**config.mk**
```make
export PLATFORM = ihp-sg13g2
export DESIGN_NAME = dmem_host_seq_flat
export DESIGN_NICKNAME = d
export VERILOG_FILES = /design/src/rtl/dmem_host_seq_pkg.sv /design/src/rtl/dmem_host_seq_if.sv /design/src/rtl/dmem_host_seq_run_cycle_ctr.sv /design/src/rtl/dmem_host_seq.sv /design/src/flat_wrapper.sv
export SDC_FILE = /design/constraint.sdc
export NUM_CORES = 1
export LEC_CHECK = 0
export ABC_CLOCK_PERIOD_IN_PS = 1300
export BUFFER_PORTS_ARGS = -buffer_cell sg13g2_buf_1
export CAP_MARGIN = 20
export CORE_MARGIN = 22
export CORE_UTILIZATION = 46
export DETAILED_ROUTE_END_ITERATION = 7
export PLACE_DENSITY = 0.77
export SLEW_MARGIN = 15
export SYNTH_ARGS = -nofsm -noshare
export SYNTH_HDL_FRONTEND = slang
export SYNTH_SLANG_ARGS = --single-unit
```
**constraint.sdc**
```tcl
create_clock -name clk -period 1.3 [get_ports clk]
set_clock_uncertainty 0.1 [all_clocks]
set_input_delay 0.13 -clock clk [delete_from_list [all_inputs] [get_ports clk]]
set_output_delay 0.13 -clock clk [all_outputs]
set_load 0.02 [all_outputs]
```
**src/rtl/dmem_host_seq_pkg.sv**
```systemverilog
// ----------------------------------------------------------------------------
// host_seq_pkg
//   Shared widths, sequencer state encoding and a small address helper for the
//   dmem_host_seq block (host-side load/run/unload sequencer).
//   No ports.
// ----------------------------------------------------------------------------
package host_seq_pkg;

   localparam int unsigned DM_AW = 8;    // data-memory address width
   localparam int unsigned DM_DW = 8;    // data-memory data width
   localparam int unsigned CYC_W = 16;   // run-cycle counter width

   typedef enum logic [1:0] {
      ST_IDLE   = 2'd0,
      ST_LOAD   = 2'd1,
      ST_RUN    = 2'd2,
      ST_UNLOAD = 2'd3
   } host_state_t;

   // Window address: base plus byte index, wrapping modulo 2**DM_AW.
   function automatic logic [DM_AW-1:0] win_addr(input logic [DM_AW-1:0] base,
                                                 input logic [DM_AW-1:0] idx);
      return base + idx;
   endfunction

endpackage

```
**src/rtl/dmem_host_seq_if.sv**
```systemverilog
// ----------------------------------------------------------------------------
// dmem_host_seq_if
//   Bundles the load byte stream, the result byte stream and the host side of
//   the data-memory port used by dmem_host_seq.
//   master : the sequencer (accepts load bytes, emits result bytes, drives
//            the DMem write/address mux)
//   slave  : the environment (byte source/sink and the data memory)
//   Signals:
//     in_valid/in_data/in_ready    load byte stream
//     out_valid/out_data/out_ready result byte stream
//     dm_wen/dm_addr/dm_wdat       DMem write enable, address, write data
//     dm_rdat                      DMem combinational read data for dm_addr
// ----------------------------------------------------------------------------
interface dmem_host_seq_if;
   import host_seq_pkg::*;

   logic             in_valid;
   logic [DM_DW-1:0] in_data;
   logic             in_ready;

   logic             out_valid;
   logic [DM_DW-1:0] out_data;
   logic             out_ready;

   logic             dm_wen;
   logic [DM_AW-1:0] dm_addr;
   logic [DM_DW-1:0] dm_wdat;
   logic [DM_DW-1:0] dm_rdat;

   modport master (
      input  in_valid, in_data, out_ready, dm_rdat,
      output in_ready, out_valid, out_data, dm_wen, dm_addr, dm_wdat
   );

   modport slave (
      output in_valid, in_data, out_ready, dm_rdat,
      input  in_ready, out_valid, out_data, dm_wen, dm_addr, dm_wdat
   );

endinterface

```
**src/rtl/dmem_host_seq_run_cycle_ctr.sv**
```systemverilog
// ----------------------------------------------------------------------------
// run_cycle_ctr
//   Saturating run-cycle counter for dmem_host_seq.
//   Ports:
//     clk_i    clock
//     rst_ni   asynchronous active-low reset
//     clr_i    synchronous clear to zero (has priority over en_i)
//     en_i     count one cycle (saturates at all-ones)
//     count_o  current count
//     hit_o    high in the enabled cycle whose increment brings the count to
//              TIMEOUT, so the caller can act in that same cycle
// ----------------------------------------------------------------------------
module run_cycle_ctr
   import host_seq_pkg::*;
#(
   parameter int unsigned TIMEOUT = 4096
) (
   input  logic             clk_i,
   input  logic             rst_ni,
   input  logic             clr_i,
   input  logic             en_i,
   output logic [CYC_W-1:0] count_o,
   output logic             hit_o
);

   localparam logic [CYC_W-1:0] HIT_AT = CYC_W'(TIMEOUT - 1);

   logic [CYC_W-1:0] count_q;
   logic [CYC_W-1:0] count_d;

   always_comb begin
      count_d = count_q;
      if (clr_i) begin
         count_d = '0;
      end else if (en_i && (count_q != '1)) begin
         count_d = count_q + 1'b1;
      end
   end

   always_ff @(posedge clk_i or negedge rst_ni) begin
      if (!rst_ni) begin
         count_q <= '0;
      end else begin
         count_q <= count_d;
      end
   end

   assign count_o = count_q;
   assign hit_o   = en_i && (count_q == HIT_AT);

endmodule

```
**src/rtl/dmem_host_seq.sv**
```systemverilog
// ----------------------------------------------------------------------------
// dmem_host_seq
//   Host-side run sequencer in front of the 9-bit core. On start it preloads a
//   DMem window from the load stream with the core held in reset, releases the
//   core and times the run until core_done, then streams a result window back
//   out. A run that reaches TIMEOUT cycles without core_done aborts to IDLE
//   with the sticky timeout_err flag set.
//   Ports:
//     clk          clock, all state on posedge
//     reset        asynchronous active-low reset
//     start        one-cycle sequence request (honoured only in IDLE)
//     bus          dmem_host_seq_if.master: load/result streams and DMem port
//     core_reset   active-high core reset, low only while running
//     core_done    core completion, sampled only while running
//     busy         high outside IDLE
//     timeout_err  sticky run-abort flag, cleared by an accepted start
//     cycle_count  run cycles of the last run (saturating)
// ----------------------------------------------------------------------------
module dmem_host_seq
   import host_seq_pkg::*;
#(
   parameter int unsigned LOAD_BASE   = 0,
   parameter int unsigned LOAD_LEN    = 32,
   parameter int unsigned UNLOAD_BASE = 32,
   parameter int unsigned UNLOAD_LEN  = 32,
   parameter int unsigned TIMEOUT     = 4096
) (
   input  logic             clk,
   input  logic             reset,
   input  logic             start,
   dmem_host_seq_if.master  bus,
   output logic             core_reset,
   input  logic             core_done,
   output logic             busy,
   output logic             timeout_err,
   output logic [CYC_W-1:0] cycle_count
);

   localparam logic [DM_AW-1:0] LOAD_BASE_A   = DM_AW'(LOAD_BASE);
   localparam logic [DM_AW-1:0] UNLOAD_BASE_A = DM_AW'(UNLOAD_BASE);
   // Index of the final byte in each window; LOAD_LEN=0 never enters LOAD.
   localparam logic [DM_AW-1:0] LOAD_LAST     =
      DM_AW'((LOAD_LEN == 0) ? 0 : LOAD_LEN - 1);
   localparam logic [DM_AW-1:0] UNLOAD_LAST   = DM_AW'(UNLOAD_LEN - 1);

   host_state_t      state_q, state_d;
   logic [DM_AW-1:0] idx_q, idx_d;
   logic             terr_q, terr_d;

   logic             ctr_clr;
   logic             ctr_en;
   logic             ctr_hit;
   logic             load_hs;
   logic             unload_hs;

   assign load_hs   = (state_q == ST_LOAD)   && bus.in_valid;
   assign unload_hs = (state_q == ST_UNLOAD) && bus.out_ready;

   run_cycle_ctr #(
      .TIMEOUT (TIMEOUT)
   ) u_run_cycle_ctr (
      .clk_i   (clk),
      .rst_ni  (reset),
      .clr_i   (ctr_clr),
      .en_i    (ctr_en),
      .count_o (cycle_count),
      .hit_o   (ctr_hit)
   );

   // ------------------------------------------------------------------------
   // Next-state logic
   // ------------------------------------------------------------------------
   always_comb begin
      state_d = state_q;
      idx_d   = idx_q;
      terr_d  = terr_q;
      ctr_clr = 1'b0;
      ctr_en  = 1'b0;

      case (state_q)
         ST_IDLE: begin
            if (start) begin
               terr_d  = 1'b0;
               ctr_clr = 1'b1;
               idx_d   = '0;
               state_d = (LOAD_LEN == 0) ? ST_RUN : ST_LOAD;
            end
         end

         ST_LOAD: begin
            if (load_hs) begin
               idx_d = idx_q + 1'b1;
               if (idx_q == LOAD_LAST) begin
                  state_d = ST_RUN;
               end
            end
         end

         ST_RUN: begin
            ctr_en = 1'b1;
            // core_done is checked first so that done on the timeout cycle
            // still completes normally.
            if (core_done) begin
               idx_d   = '0;
               state_d = ST_UNLOAD;
            end else if (ctr_hit) begin
               terr_d  = 1'b1;
               state_d = ST_IDLE;
            end
         end

         ST_UNLOAD: begin
            if (unload_hs) begin
               idx_d = idx_q + 1'b1;
               if (idx_q == UNLOAD_LAST) begin
                  state_d = ST_IDLE;
               end
            end
         end

         default: begin
            state_d = ST_IDLE;
         end
      endcase
   end

   always_ff @(posedge clk or negedge reset) begin
      if (!reset) begin
         state_q <= ST_IDLE;
         idx_q   <= '0;
         terr_q  <= 1'b0;
      end else begin
         state_q <= state_d;
         idx_q   <= idx_d;
         terr_q  <= terr_d;
      end
   end

   // ------------------------------------------------------------------------
   // Outputs (all decoded from the current state, so the write lands in the
   // handshake cycle and the unload address is held across stalls)
   // ------------------------------------------------------------------------
   assign bus.in_ready  = (state_q == ST_LOAD);
   assign bus.dm_wen    = load_hs;
   assign bus.dm_wdat   = load_hs ? bus.in_data : '0;
   assign bus.dm_addr   = (state_q == ST_LOAD)   ? win_addr(LOAD_BASE_A, idx_q)   :
                          (state_q == ST_UNLOAD) ? win_addr(UNLOAD_BASE_A, idx_q) :
                                                   '0;
   assign bus.out_valid = (state_q == ST_UNLOAD);
   assign bus.out_data  = (state_q == ST_UNLOAD) ? bus.dm_rdat : '0;

   assign core_reset    = (state_q != ST_RUN);
   assign busy          = (state_q != ST_IDLE);
   assign timeout_err   = terr_q;

endmodule

```
**src/flat_wrapper.sv**
```systemverilog
// flat-port wrapper written by rule: the top's interface ports become plain ports
module dmem_host_seq_flat import host_seq_pkg::*;
#(
   parameter int unsigned LOAD_BASE   = 0,
   parameter int unsigned LOAD_LEN    = 32,
   parameter int unsigned UNLOAD_BASE = 32,
   parameter int unsigned UNLOAD_LEN  = 32,
   parameter int unsigned TIMEOUT     = 4096
)
  (clk, reset, start, core_reset, core_done, busy, timeout_err, cycle_count, bus_in_valid, bus_in_data, bus_out_ready, bus_dm_rdat, bus_in_ready, bus_out_valid, bus_out_data, bus_dm_wen, bus_dm_addr, bus_dm_wdat);
  dmem_host_seq_if bus_i ();
  input  logic clk;
  input  logic reset;
  input  logic start;
  output logic core_reset;
  input  logic core_done;
  output logic busy;
  output logic timeout_err;
  output logic [CYC_W-1:0] cycle_count;
  input wire logic [$bits(bus_i.in_valid)-1:0] bus_in_valid;
  input wire logic [$bits(bus_i.in_data)-1:0] bus_in_data;
  input wire logic [$bits(bus_i.out_ready)-1:0] bus_out_ready;
  input wire logic [$bits(bus_i.dm_rdat)-1:0] bus_dm_rdat;
  output wire logic [$bits(bus_i.in_ready)-1:0] bus_in_ready;
  output wire logic [$bits(bus_i.out_valid)-1:0] bus_out_valid;
  output wire logic [$bits(bus_i.out_data)-1:0] bus_out_data;
  output wire logic [$bits(bus_i.dm_wen)-1:0] bus_dm_wen;
  output wire logic [$bits(bus_i.dm_addr)-1:0] bus_dm_addr;
  output wire logic [$bits(bus_i.dm_wdat)-1:0] bus_dm_wdat;
  assign bus_i.in_valid = bus_in_valid;
  assign bus_i.in_data = bus_in_data;
  assign bus_i.out_ready = bus_out_ready;
  assign bus_i.dm_rdat = bus_dm_rdat;
  assign bus_in_ready = bus_i.in_ready;
  assign bus_out_valid = bus_i.out_valid;
  assign bus_out_data = bus_i.out_data;
  assign bus_dm_wen = bus_i.dm_wen;
  assign bus_dm_addr = bus_i.dm_addr;
  assign bus_dm_wdat = bus_i.dm_wdat;
  dmem_host_seq #(.LOAD_BASE(LOAD_BASE), .LOAD_LEN(LOAD_LEN), .UNLOAD_BASE(UNLOAD_BASE), .UNLOAD_LEN(UNLOAD_LEN), .TIMEOUT(TIMEOUT)) u_core (.clk(clk), .reset(reset), .start(start), .bus(bus_i), .core_reset(core_reset), .core_done(core_done), .busy(busy), .timeout_err(timeout_err), .cycle_count(cycle_count));
endmodule
```
; ---- Yosys cells after proc, flatten, opt, wreduce, memory -nomap -nowiden
; Index checks and enable logic that the tools add are counted.
[op_classes]
n_mux = 26
n_eq_ne = 16
n_addsub = 3
n_reduce_logical = 11
[ops]
columns = operator, count
row1 = 2-to-1 mux 8 bit, 8
row2 = 2-to-1 mux 16 bit, 2
row3 = case mux 8 bit (4 select lines), 1
row4 = adder 16 x 1 -> 16 bit (second input constant), 1
row5 = == test 16 x 12 -> 1 bit (second input constant), 1
row6 = != test 16 bit (second input constant), 1
row7 = 2-to-1 mux 2 bit, 7
row8 = != test 2 x 1 -> 1 bit (second input constant), 5
row9 = adder 6 x 8 -> 8 bit (first input constant), 1
row10 = adder 8 x 1 -> 8 bit (second input constant), 1
row11 = == test 8 x 5 -> 1 bit (second input constant), 1
row12 = != test 2 bit (second input constant), 4
row13 = case mux 2 bit (4 select lines), 1
row14 = AND reduction 4 bit, 2
row15 = 2-to-1 mux 1 bit, 6
row16 = AND reduction 6 bit, 1
row17 = nonzero test 2 bit, 3
row18 = == test 2 bit (second input constant), 2
row19 = logical AND 1 bit, 4
row20 = != test 3 x 2 -> 1 bit (second input constant), 1
row21 = == test 2 x 1 -> 1 bit (second input constant), 1
row22 = logical NOT 2 bit, 1
row23 = case mux 1 bit (2 select lines), 1
[totals]
out_inout_bits = 46
in_bits = 22
ff_bits = 27

; ---- Longest topological paths before layout
; Gate-level depths: netlist of the first run.
[depth]
depth_word = 6
mapped_depth = 8
mapped_depth_nobuf = 5

; ---- Modules after synthesis
; Synthesis of the first run repeated with hierarchy kept, for this count alone.
[hier_totals]
hier_cells = 200
hier_area_um2 = 3039.1
[by_module_without_submodules]
columns = mod, cells_each, area_each_um2, n_inst, seq_area_each_um2
row1 = run_cycle_ctr, 95, 1544.1, 1, 783.8
row2 = dmem_host_seq, 105, 1495.1, 1, 538.9

; ---- Least setup slack after synthesis of the first run
; OpenSTA, ideal clock, no wires.
[synth_timing]
kind = register to register
startpoint = reg u_core.u_run_cycle_ctr.count_q[7] (netlist: u_core.u_run_cycle_ctr.count_o[7])
endpoint = reg u_core.u_run_cycle_ctr.count_q[10] (netlist: u_core.u_run_cycle_ctr.count_o[10])
period_less_slack_ns = 1.428
setup_slack_ns = -0.128
path_stages_with_launch = 7
n_path_buf = 1
arrival_ns = 1.209
cell_sequence = dfrbpq_1 -> nand4_1 -> nor4_2 -> a21o_2 -> buf_8 -> mux2_1 -> a21o_1
[synth_via]
elab_chain_len = 3
elab_cells_between_ends = 6
classes_between = add/sub (1) / eq/ne (1) / mux (2) / reduce/logical (2)
[synth_lines]
columns = item, line_no
row1 = start: declaration, dmem_host_seq_run_cycle_ctr.sv:28  ; logic [CYC_W-1:0] count_q;
row2 = start signal: assignment, dmem_host_seq_run_cycle_ctr.sv:44  ; count_q <= count_d;
row3 = adder 16 x 1 -> 16 bit / != test 16 bit (equally long branches), "dmem_host_seq_run_cycle_ctr.sv:36, dmem_host_seq_run_cycle_ctr.sv:35"
row4 = 2-to-1 mux 16 bit / logical AND 1 bit (equally long branches), dmem_host_seq_run_cycle_ctr.sv:35  ; end else if (en_i && (count_q != '1)) begin
row5 = 2-to-1 mux 16 bit / nonzero test 2 bit (equally long branches), n/a
; Parallel ways exist; a longest one is shown, timed or not. The select of a mux whose other input is x is not followed.
; A chain may end at the register's enable or synchronous reset.

; ---- Worst setup path in the final report of the first run
[layout_timing]
startpoint = reg u_core.u_run_cycle_ctr.count_q[2] (netlist: u_core.u_run_cycle_ctr.count_o[2])
endpoint = reg u_core.u_run_cycle_ctr.count_q[10] (netlist: u_core.u_run_cycle_ctr.count_o[10])
; Same word-level chain as after synthesis.

==> impl_metrics.yaml, run 1 <==
synth:
  yosys_warnings: 1
  syn_inst: 197
  synthFlopType: "dfrbpq_1"
  yosys-top-cells-count: "dfrbpq_1 (27), and2_1 (23), nor2_1 (21), nand3_1 (14), a21oi_1 (12)"
  syn_nets: 219
  ys_types: 34
  synth.avg_cell_area_um2: 15.26
  synth_top_area_share_pct: 44.00
  synth.most_common_cell: "dfrbpq_1"
  ys_seq_area_share_pct: 44.00
  syn_area_um2: 3006
  synth_top_area_cell: "dfrbpq_1"
  ys_top_cells_by_area: "dfrbpq_1 (44%), and2_1 (6.9%), nor2_1 (5.1%)"
  synth-seq-cells: 27
placement:
  placedCellCount: 290
  numPortBuffers: 67
  gp_congestion: 0.5586
  placed_cell_area_um2: 3671
  dp.final_hpwl_mm: 5.716
power:
  max-vdd-ir-drop_mv: 8.080
  p_leak_nw: 167.2
  power.total_w: 0.004175
  p_per_area_nw_per_um2: 1000
drt:
  first_pass_iters: 4
  antenna_left: 0
  wl_mm: 7.433
  drtIter0Drc: 75
  vias_per_cell: 5.662
  drc: 0
  vias: 1778
  wl_per_cell_um: 23.67
global_route:
  grt_pass1_vias: 1709
  grt-ovfl-total: 0
  antenna_found_initial: 0
  grt_pass1_wl_mm: 11.00
  grt_usage_pct: 6.279
  grt_max_degree: 9
floorplanning:
  floorplan.rows: 21
  die_h_um: 124.8
  coreArea_um2: 6401
  io_pins: 68
  die-area_um2: 15590
  nWellTaps: 0
  start_util_pct: 46.97
  die_x_um: 124.8
timing:
  fanout_violations: 0
  slew_headroom_pct: 89.20
  fmax_ghz: 0.7648
  rsz0062_at_grt: "true"
  hold_viol: 0
  fin_crit_ns: 1.307
  fin_hold_ws_ns: 0.1148
  worst_slew_pin_slew_ns: 0.2707
  setup_violations: 2
  fin_crit_sh_pct: 100.6
  layout_setup_ws_ns: -0.007473
  final_max_slew_viol_count: 0
clocking:
  h-tree-depth: 2
  cts.clk_slew.worst_paths_ns: 0.05
  clk_latency_ns: 0.20
  numCtsBuffers: 5
  tritoncts: "built"
  cts_sinks: 27
  clk_root_buffer_cell: "buf_4"
  clk_path_buf_depth: 2
  cts_hold_buf: 0
outcome:
  outcome: "finished, violations left"
  failed_checks: "setup timing"
worst_setup_path:
  path_class: "register to register"
  cp.required_ns: 1.29
  rrSetupSlack_ns: -0.007
  reg2reg_to: "u_core.u_run_cycle_ctr.count_o[10]"
  reg2regPathDepth: 6
  cp_num_buf_inv: 1
  cp_slowest_stage_delay_ns: 0.22
  worstPathArrival_ns: 1.30
  critPathLaunchType: "register"
  cp_max_fo: 6
  path_cells: "nand4_1 > buf_2 > nor4_2 > a21o_2 > mux2_1 > a21o_1"
  crit_slowest_cell: "dfrbpq_2"
  r2r_start: "u_core.u_run_cycle_ctr.count_o[2]"
  worstSetupEndpointType: "register"
  cp_top_family: "compound AO/OA/AOI/OAI gates"
hold_path:
  hp-start: "core_done"
  min_path_type: "primary input to register"
  hold_depth: 4
  hold_end: "u_core.timeout_err"
layout:
  nets: 336
  regArea_um2: 1344
  design_area_um2: 4175
  area.growth.synth_to_final_pct: 38.87
  antenna_cells: 0
  final_util_pct: 65.22
  nFillCells: 331
  drive_above_1_share_pct: 16.88
  stdcell_count: 314
  multi_input_area_um2: 1537
flow_run:
  cap_violations: 0
==> layout by cell type (no fill, tap or decap), types with 2 or more instances in the layout <==
cell	count
a21o_1	4
a21oi_1	12
a22oi_1	2
and2_1	21
and2_2	2
and4_1	2
buf_1	94
buf_2	12
buf_4	5
buf_8	13
dfrbpq_1	15
dfrbpq_2	12
inv_1	11
mux2_1	2
nand2_1	11
nand2b_1	2
nand3_1	14
nand4_1	4
nor2_1	21
nor3_1	7
nor3_2	2
nor4_1	2
o21ai_1	9
or2_1	4
or4_1	2
xnor2_1	9
xor2_1	7
==> flip-flops by register name (all words and copies together), names as in the netlist <==
register,count
u_core.u_run_cycle_ctr.count_o,16
u_core.idx_q,8
u_core.state_q,2
u_core.timeout_err,1
==> stage by stage <==
stage	setup TNS [ns]	setup WS (ns)
after floorplan	-0.05899	-0.05899
after global placement	0	0.05618
after detailed placement	0	0.01851
after CTS	0	0.002350
after global routing	-0.8704	-0.09402
final	-0.01088	-0.007473
==> tightest hold or removal path: cells and delay by family <==
family / cells / cell delay, ns
AND/OR/NAND/NOR: 1 / 0.03
AO/OA/AOI/OAI: 1 / 0.07
buffers and inverters: 2 / 0.15
==> how the worst max path moves through the flow <==
stage	start	to	slack [ns]	depth (start not counted)
after floorplan	u_core.u_run_cycle_ctr.count_o[12]	u_core.u_run_cycle_ctr.count_o[10]	-0.06	7
after global placement	u_core.u_run_cycle_ctr.count_o[2]	u_core.state_q[1]	0.06	5
after detailed placement	u_core.u_run_cycle_ctr.count_o[6]	u_core.u_run_cycle_ctr.count_o[10]	0.02	6
after CTS	u_core.state_q[1]	bus_dm_wdat[2]	0.002	8
after global routing	u_core.u_run_cycle_ctr.count_o[0]	u_core.u_run_cycle_ctr.count_o[10]	-0.09	6
final	u_core.u_run_cycle_ctr.count_o[2]	u_core.u_run_cycle_ctr.count_o[10]	-0.007	6
==> logic make-up after synthesis <==
family / Yosys count / synth area share [%]
AO/OA/AOI/OAI: 29 / 9.714
multiplexers: 3 / 2.474
buffers and inverters: 21 / 5.613
AND/OR/NAND/NOR: 101 / 30.48
XOR/XNOR: 16 / 7.725
flip-flops: 27 / 44.00
==> report_power, final <==
part           total [W]  switching [W]  internal, W
combinational    0.00206        0.00115     0.000905
clock           0.000344       0.000190     0.000154
sequential       0.00177       0.000169      0.00160
total            0.00417        0.00151      0.00266
==> layer usage <==
metal | GRT usage, % | wire, um | vias to the layer above
Metal1 | - | - | 921
Metal2 | 17.60 | 4365 | 805
Metal3 | 8.686 | 2876 | 52
Metal4 | 0 | 192 | 0
Metal5 | 0 | 0 | -
==> area by class of cell <==
type / instances / area share (%)
clock buffer: 6 / 1.912
clock inverter: 1 / 0.1304
inverter: 12 / 1.738
multi-input combinational: 149 / 36.81
sequential: 27 / 32.20
timing repair buffer: 119 / 27.21
==> repair_timing <==
action | in CTS | in global routing
pin swaps | 2 | 12
gates resized for setup | 17 | 29
setup endpoints to repair | 16 | 34
setup buffers | 9 | 10
No activity file was read; power rests on OpenSTA's default activity.
==> run 2: changes to the inputs <==
--- a/config.mk
+++ b/config.mk
@@ -8,8 +8,11 @@
 export ABC_CLOCK_PERIOD_IN_PS = 1300
 export BUFFER_PORTS_ARGS = -buffer_cell sg13g2_buf_1
 export CAP_MARGIN = 20
+export CELL_PAD_IN_SITES_DETAIL_PLACEMENT = 0
+export CELL_PAD_IN_SITES_GLOBAL_PLACEMENT = 1
+export CORE_ASPECT_RATIO = 1.75
 export CORE_MARGIN = 22
-export CORE_UTILIZATION = 46
+export CORE_UTILIZATION = 35
 export DETAILED_ROUTE_END_ITERATION = 7
 export PLACE_DENSITY = 0.77
 export SLEW_MARGIN = 15
==> run 2 against run 1 <==
The run now ends clean. Fmax up 1.9%. Cell area is 0.35% lower. Total power decreased by 1.0%. Sequential cell count unchanged. Sequential power is essentially flat.
==> impl_metrics.yaml, run 2 (same netlist as run 1, synthesis figures left out) <==
worst_setup_path:
  cp.required_ns: 1.07
  path_class: "register to output port"
  worstPathArrival_ns: 1.05
  worstSetupEndpointType: "output port"
  worst_path_most_repeated_cell: "buf_8"
  critPathLaunchType: "register"
  cp_num_buf_inv: 5
  crit_slowest_cell: "dfrbpq_2"
  path_cells: "buf_8 > buf_8 > nand2b_1 > inv_1 > and2_2 > buf_8 > and2_1 > buf_8"
  cp_top_family: "buffers and inverters"
  cp_slowest_stage_delay_ns: 0.20
  cp_max_fo: 8
timing:
  fmax_ghz: 0.7794
  fin_crit_ns: 1.283
  setup_tns_ns: 0
  setup_violations: 0
  slew_headroom_pct: 90.36
  fanout_violations: 0
  worst_slew_pin_slew_ns: 0.2416
  rsz0062_at_grt: "true"
  final_max_slew_viol_count: 0
  hold_viol: 0
  fin_crit_sh_pct: 98.69
clocking:
  clk_latency_ns: 0.20
  h-tree-depth: 2
  cts.clk_slew.worst_paths_ns: 0.06
  cts_sinks: 27
  clk_path_buf_depth: 2
  cts_hold_buf: 0
  numCtsBuffers: 5
  tritoncts: "built"
  clk_root_buffer_cell: "buf_4"
global_route:
  grt_pass1_vias: 1724
  grt_max_degree: 9
  grt_usage_pct: 5.578
  grt-ovfl-total: 0
  grt_pass1_wl_mm: 11.51
  antenna_found_initial: 0
power:
  power.share.clock_pct: 8.3
  p_seq_share_pct: 43.0
  p_int_w: 0.002631
  power.switching_w: 0.001501
  max-vdd-ir-drop_mv: 5.679
  swShare_pct: 36.32
  p_leak_nw: 287.3
  p_per_area_nw_per_um2: 993.3
  pwr-share-comb_pct: 48.8
drt:
  vias: 1716
  first_pass_iters: 4
  vias_per_cell: 5.413
  antenna_left: 0
  wl_per_cell_um: 23.99
  drtIter0Drc: 105
  drc: 0
  wl_mm: 7.606
floorplanning:
  coreArea_um2: 8419
  die_h_um: 166.6
  io_pins: 68
  start_util_pct: 35.71
  floorplan.rows: 32
  die-area_um2: 19000
  die_x_um: 114.1
  nWellTaps: 0
flow_run:
  cap_violations: 0
layout:
  area.growth.synth_to_final_pct: 38.38
  drive_above_1_share_pct: 17.03
  antenna_cells: 0
  nets: 338
  final_cell_mix: "buf_1 (99), and2_1 (22), nor2_1 (20)"
  final_common_cell: "buf_1"
  final_util_pct: 49.42
  largest_reg_flops: 16
  stdcell_count: 317
placement:
  numPortBuffers: 67
  dp.final_hpwl_mm: 6.120
  gp_congestion: 0.5542
  placedCellCount: 295
hold_path:
  min_path_type: "primary input to register"
outcome:
  outcome: "finished clean"
[run 2: cell type report]
type | count | area (um2)
Sequential cell | 27 | 1346
Clock inverter | 1 | 5.443
Clock buffer | 7 | 87.09
Timing Repair Buffer | 121 | 1087
Fill cell | 511 | 4258
Multi-Input combinational cell | 149 | 1564
Inverter | 12 | 70.76
[run 2: power by group through the flow]
stage	clock, W	sequential [W]	combinational, W
after floorplan	0	0.00195	0.000987
after global placement	0	0.00178	0.00181
after detailed placement	0	0.00178	0.00182
after CTS	0.000348	0.00177	0.00196
after global routing	0.000382	0.00180	0.00221
final	0.000343	0.00177	0.00201
[run 2: through the flow]
stage | setup WS (ns) | hold WS [ns] | power, W | instance area, um2
floorplan | -0.05899 | 0.1270 | 0.002933 | 3035
global placement | 0.02303 | 0.2049 | 0.003582 | 3721
detailed placement | 0.01283 | 0.2047 | 0.003596 | 3721
CTS | -0.0007038 | 0.08990 | 0.004079 | 4004
global route | -0.07497 | 0.09058 | 0.004400 | 4160
finish | 0.01704 | 0.1009 | 0.004132 | 4160
[run 2: worst min-delay path: cells and delay by family]
family,cells,cell delay [ns]
buffers and inverters,2,0.15
AOI/OAI and AO/OA,1,0.07
and+or+nand+nor,1,0.03
[run 2: what timing repair did]
| item | CTS | global route |
|---|---|---|
| resized for setup | 18 | 23 |
| pin swaps | 2 | 9 |
| endpoints found under the setup margin | 16 | 29 |
| setup buffers | 13 | 4 |
[run 2: metal layers]
metal	up-vias	wire length [um]	GRT usage (%)
Metal4	0	121	0
Metal1	928	-	-
Metal2	763	4273	15.10
Metal3	25	3212	7.978
Metal5	-	0	0
[run 2: final timing paths]
kind                                                   startpoint                                  to  slack, ns  depth (start not counted)
worst max-delay path                            u_core.state_q[1]                      bus_dm_wdat[0]       0.02                          8
worst min-delay path                                    core_done                  u_core.timeout_err       0.10                          4
worst max register to register  u_core.u_run_cycle_ctr.count_o[8]  u_core.u_run_cycle_ctr.count_o[13]       0.04                          7
worst min register to register                 u_core.timeout_err                  u_core.timeout_err       0.22                          2
max in group asynchronous                                   reset                   u_core.state_q[0]       0.68                          2
min in group asynchronous                                   reset   u_core.u_run_cycle_ctr.count_o[5]       0.11                          1
==> run 3: changes to the inputs <==
--- a/config.mk
+++ b/config.mk
@@ -8,13 +8,13 @@
 export ABC_CLOCK_PERIOD_IN_PS = 1300
 export BUFFER_PORTS_ARGS = -buffer_cell sg13g2_buf_1
 export CAP_MARGIN = 20
-export CELL_PAD_IN_SITES_DETAIL_PLACEMENT = 0
-export CELL_PAD_IN_SITES_GLOBAL_PLACEMENT = 1
+export CELL_PAD_IN_SITES_DETAIL_PLACEMENT = 2
+export CELL_PAD_IN_SITES_GLOBAL_PLACEMENT = 2
 export CORE_ASPECT_RATIO = 1.75
 export CORE_MARGIN = 22
-export CORE_UTILIZATION = 35
+export CORE_UTILIZATION = 28
 export DETAILED_ROUTE_END_ITERATION = 7
-export PLACE_DENSITY = 0.77
+export PLACE_DENSITY = 0.78
 export SLEW_MARGIN = 15
 export SYNTH_ARGS = -nofsm -noshare
 export SYNTH_HDL_FRONTEND = slang
==> run 3 against run 2 <==
The run now ends with setup timing unresolved. Worst setup slack worse by 0.12 ns. Cell area up 2.2%. Combinational power up 10%. Final cell count up 1.6%. Sequential cell count unchanged.
==> impl_metrics.yaml, run 3 (same netlist as run 1, synthesis figures left out) <==
clocking:
  cts.clk_slew.worst_paths_ns: 0.05
  h-tree-depth: 2
  tritoncts: "built"
  clk_path_buf_depth: 2
  cts_sinks: 27
  cts_hold_buf: 0
  numCtsBuffers: 5
  clk_root_buffer_cell: "buf_4"
  clk_latency_ns: 0.20
layout:
  final_util_pct: 39.93
  final_common_cell: "buf_1"
  drive_above_1_share_pct: 21.12
  antenna_cells: 0
  multi_input_area_um2: 1568
  largest_reg_flops: 16
  final_cell_mix: "buf_1 (93), and2_1 (21), buf_2 (21)"
  stdcell_count: 322
  nets: 343
  nFillCells: 759
  area.growth.synth_to_final_pct: 41.40
  regArea_um2: 1346
global_route:
  antenna_found_initial: 0
  grt_pass1_vias: 1760
  grt-ovfl-total: 0
  grt_pass1_wl_mm: 13.60
  grt_max_degree: 9
  grt_usage_pct: 5.667
drt:
  drc: 0
  vias: 1801
  wl_per_cell_um: 31.26
  wl_mm: 10.07
  first_pass_iters: 4
  vias_per_cell: 5.593
  wl_metal4_um: 104
  antenna_left: 0
  drtIter0Drc: 98
  metal3_length_mm: 3.658
  wl_metal2_mm: 6.304
timing:
  fin_hold_ws_ns: 0.1239
  layout_setup_ws_ns: -0.1065
  setup_violations: 4
  worst_slew_pin_slew_ns: 0.2741
  final_max_slew_viol_count: 0
  rsz0062_at_grt: "true"
  hold_viol: 0
  fin_crit_sh_pct: 108.2
  fanout_violations: 0
  slew_headroom_pct: 89.07
  setup_tns_ns: -0.2051
  fmax_ghz: 0.7110
  fin_crit_ns: 1.406
outcome:
  outcome: "finished, violations left"
  failed_checks: "setup timing"
floorplanning:
  die-area_um2: 22150
  die_x_um: 122.3
  die_h_um: 181.1
  floorplan.rows: 36
  io_pins: 68
  start_util_pct: 28.24
  coreArea_um2: 10650
  nWellTaps: 0
power:
  swShare_pct: 37.41
  p_seq_share_pct: 41.2
  power.switching_w: 0.001633
  power.share.clock_pct: 8.2
  pwr-share-comb_pct: 50.6
  p_int_w: 0.002731
  p_per_area_nw_per_um2: 1027
  max-vdd-ir-drop_mv: 7.861
  power.total_w: 0.004365
  p_leak_nw: 413.0
worst_setup_path:
  worstSetupEndpointType: "register"
  worstPathArrival_ns: 1.39
  rrSetupSlack_ns: -0.11
  path_class: "register to register"
  cp_max_fo: 5
  critPathLaunchType: "register"
  cp.required_ns: 1.28
flow_run:
  cap_violations: 0
hold_path:
  min_path_type: "primary input to register"
placement:
  numPortBuffers: 67
  placedCellCount: 293
  gp_congestion: 0.5254
  dp.final_hpwl_mm: 7.566
==> run 3: changes by cell type in the layout (fill, tap and decap cells not counted), sizes merged <==
cell	change
buf	+5
==> run 3: power by group through the flow <==
stage	combinational [W]	sequential, W	clock (W)
final	0.00221	0.00180	0.000357
after global routing	0.00241	0.00182	0.000388
after CTS	0.00202	0.00178	0.000355
after detailed placement	0.00188	0.00179	0
after global placement	0.00183	0.00178	0
after floorplan	0.000987	0.00195	0
==> run 3: what timing repair did <==
item	CTS	global route
setup buffers	3	19
gates resized for setup	26	31
pin swaps	2	9
endpoints found under the hold margin	0	0
endpoints found under the setup margin	23	32
==> run 3: area by class of cell <==
class	count	area share (%)
Multi-Input combinational cell	149	36.88
Sequential cell	27	31.67
Timing Repair Buffer	126	27.57
Clock buffer	7	2.049
Inverter	12	1.707
Clock inverter	1	0.1280
==> run 3: through the flow <==
| step | instance area [um2] | setup WS [ns] |
|---|---|---|
| global route | 4251 | -0.1824 |
| global placement | 3734 | 0.02331 |
| finish | 4251 | -0.1065 |
| floorplan | 3035 | -0.05899 |
| detailed placement | 3734 | -0.01517 |
| CTS | 3939 | 0.002136 |
==> run 3: critical path, stage by stage, from the launching register on <==
cell and delay [ns]:
dfrbpq_2 0.21, buf_8 0.08, and4_1 0.21, nand3_1 0.21
buf_1 0.14, nor4_2 0.16, xnor2_1 0.13, nor2_1 0.05
==> run 3: metal layers <==
metal,up-vias,GRT usage (%),part of all wire [%]
Metal2,844,16.66,63
Metal1,941,-,-
Metal5,-,0,0
Metal4,0,0,1.0
Metal3,16,6.974,36
==> run 3: worst paths after layout <==
| kind | to | cells after the start | startpoint |
|---|---|---|---|
| setup / recovery | u_core.u_run_cycle_ctr.count_o[8] | 7 | u_core.u_run_cycle_ctr.count_o[2] |
| min in group asynchronous | u_core.u_run_cycle_ctr.count_o[1] | 1 | reset |
| hold reg to reg | u_core.timeout_err | 2 | u_core.timeout_err |
| setup reg to reg | u_core.u_run_cycle_ctr.count_o[8] | 7 | u_core.u_run_cycle_ctr.count_o[2] |
| hold / removal | u_core.timeout_err | 4 | core_done |
| max in group asynchronous | u_core.u_run_cycle_ctr.count_o[10] | 2 | reset |
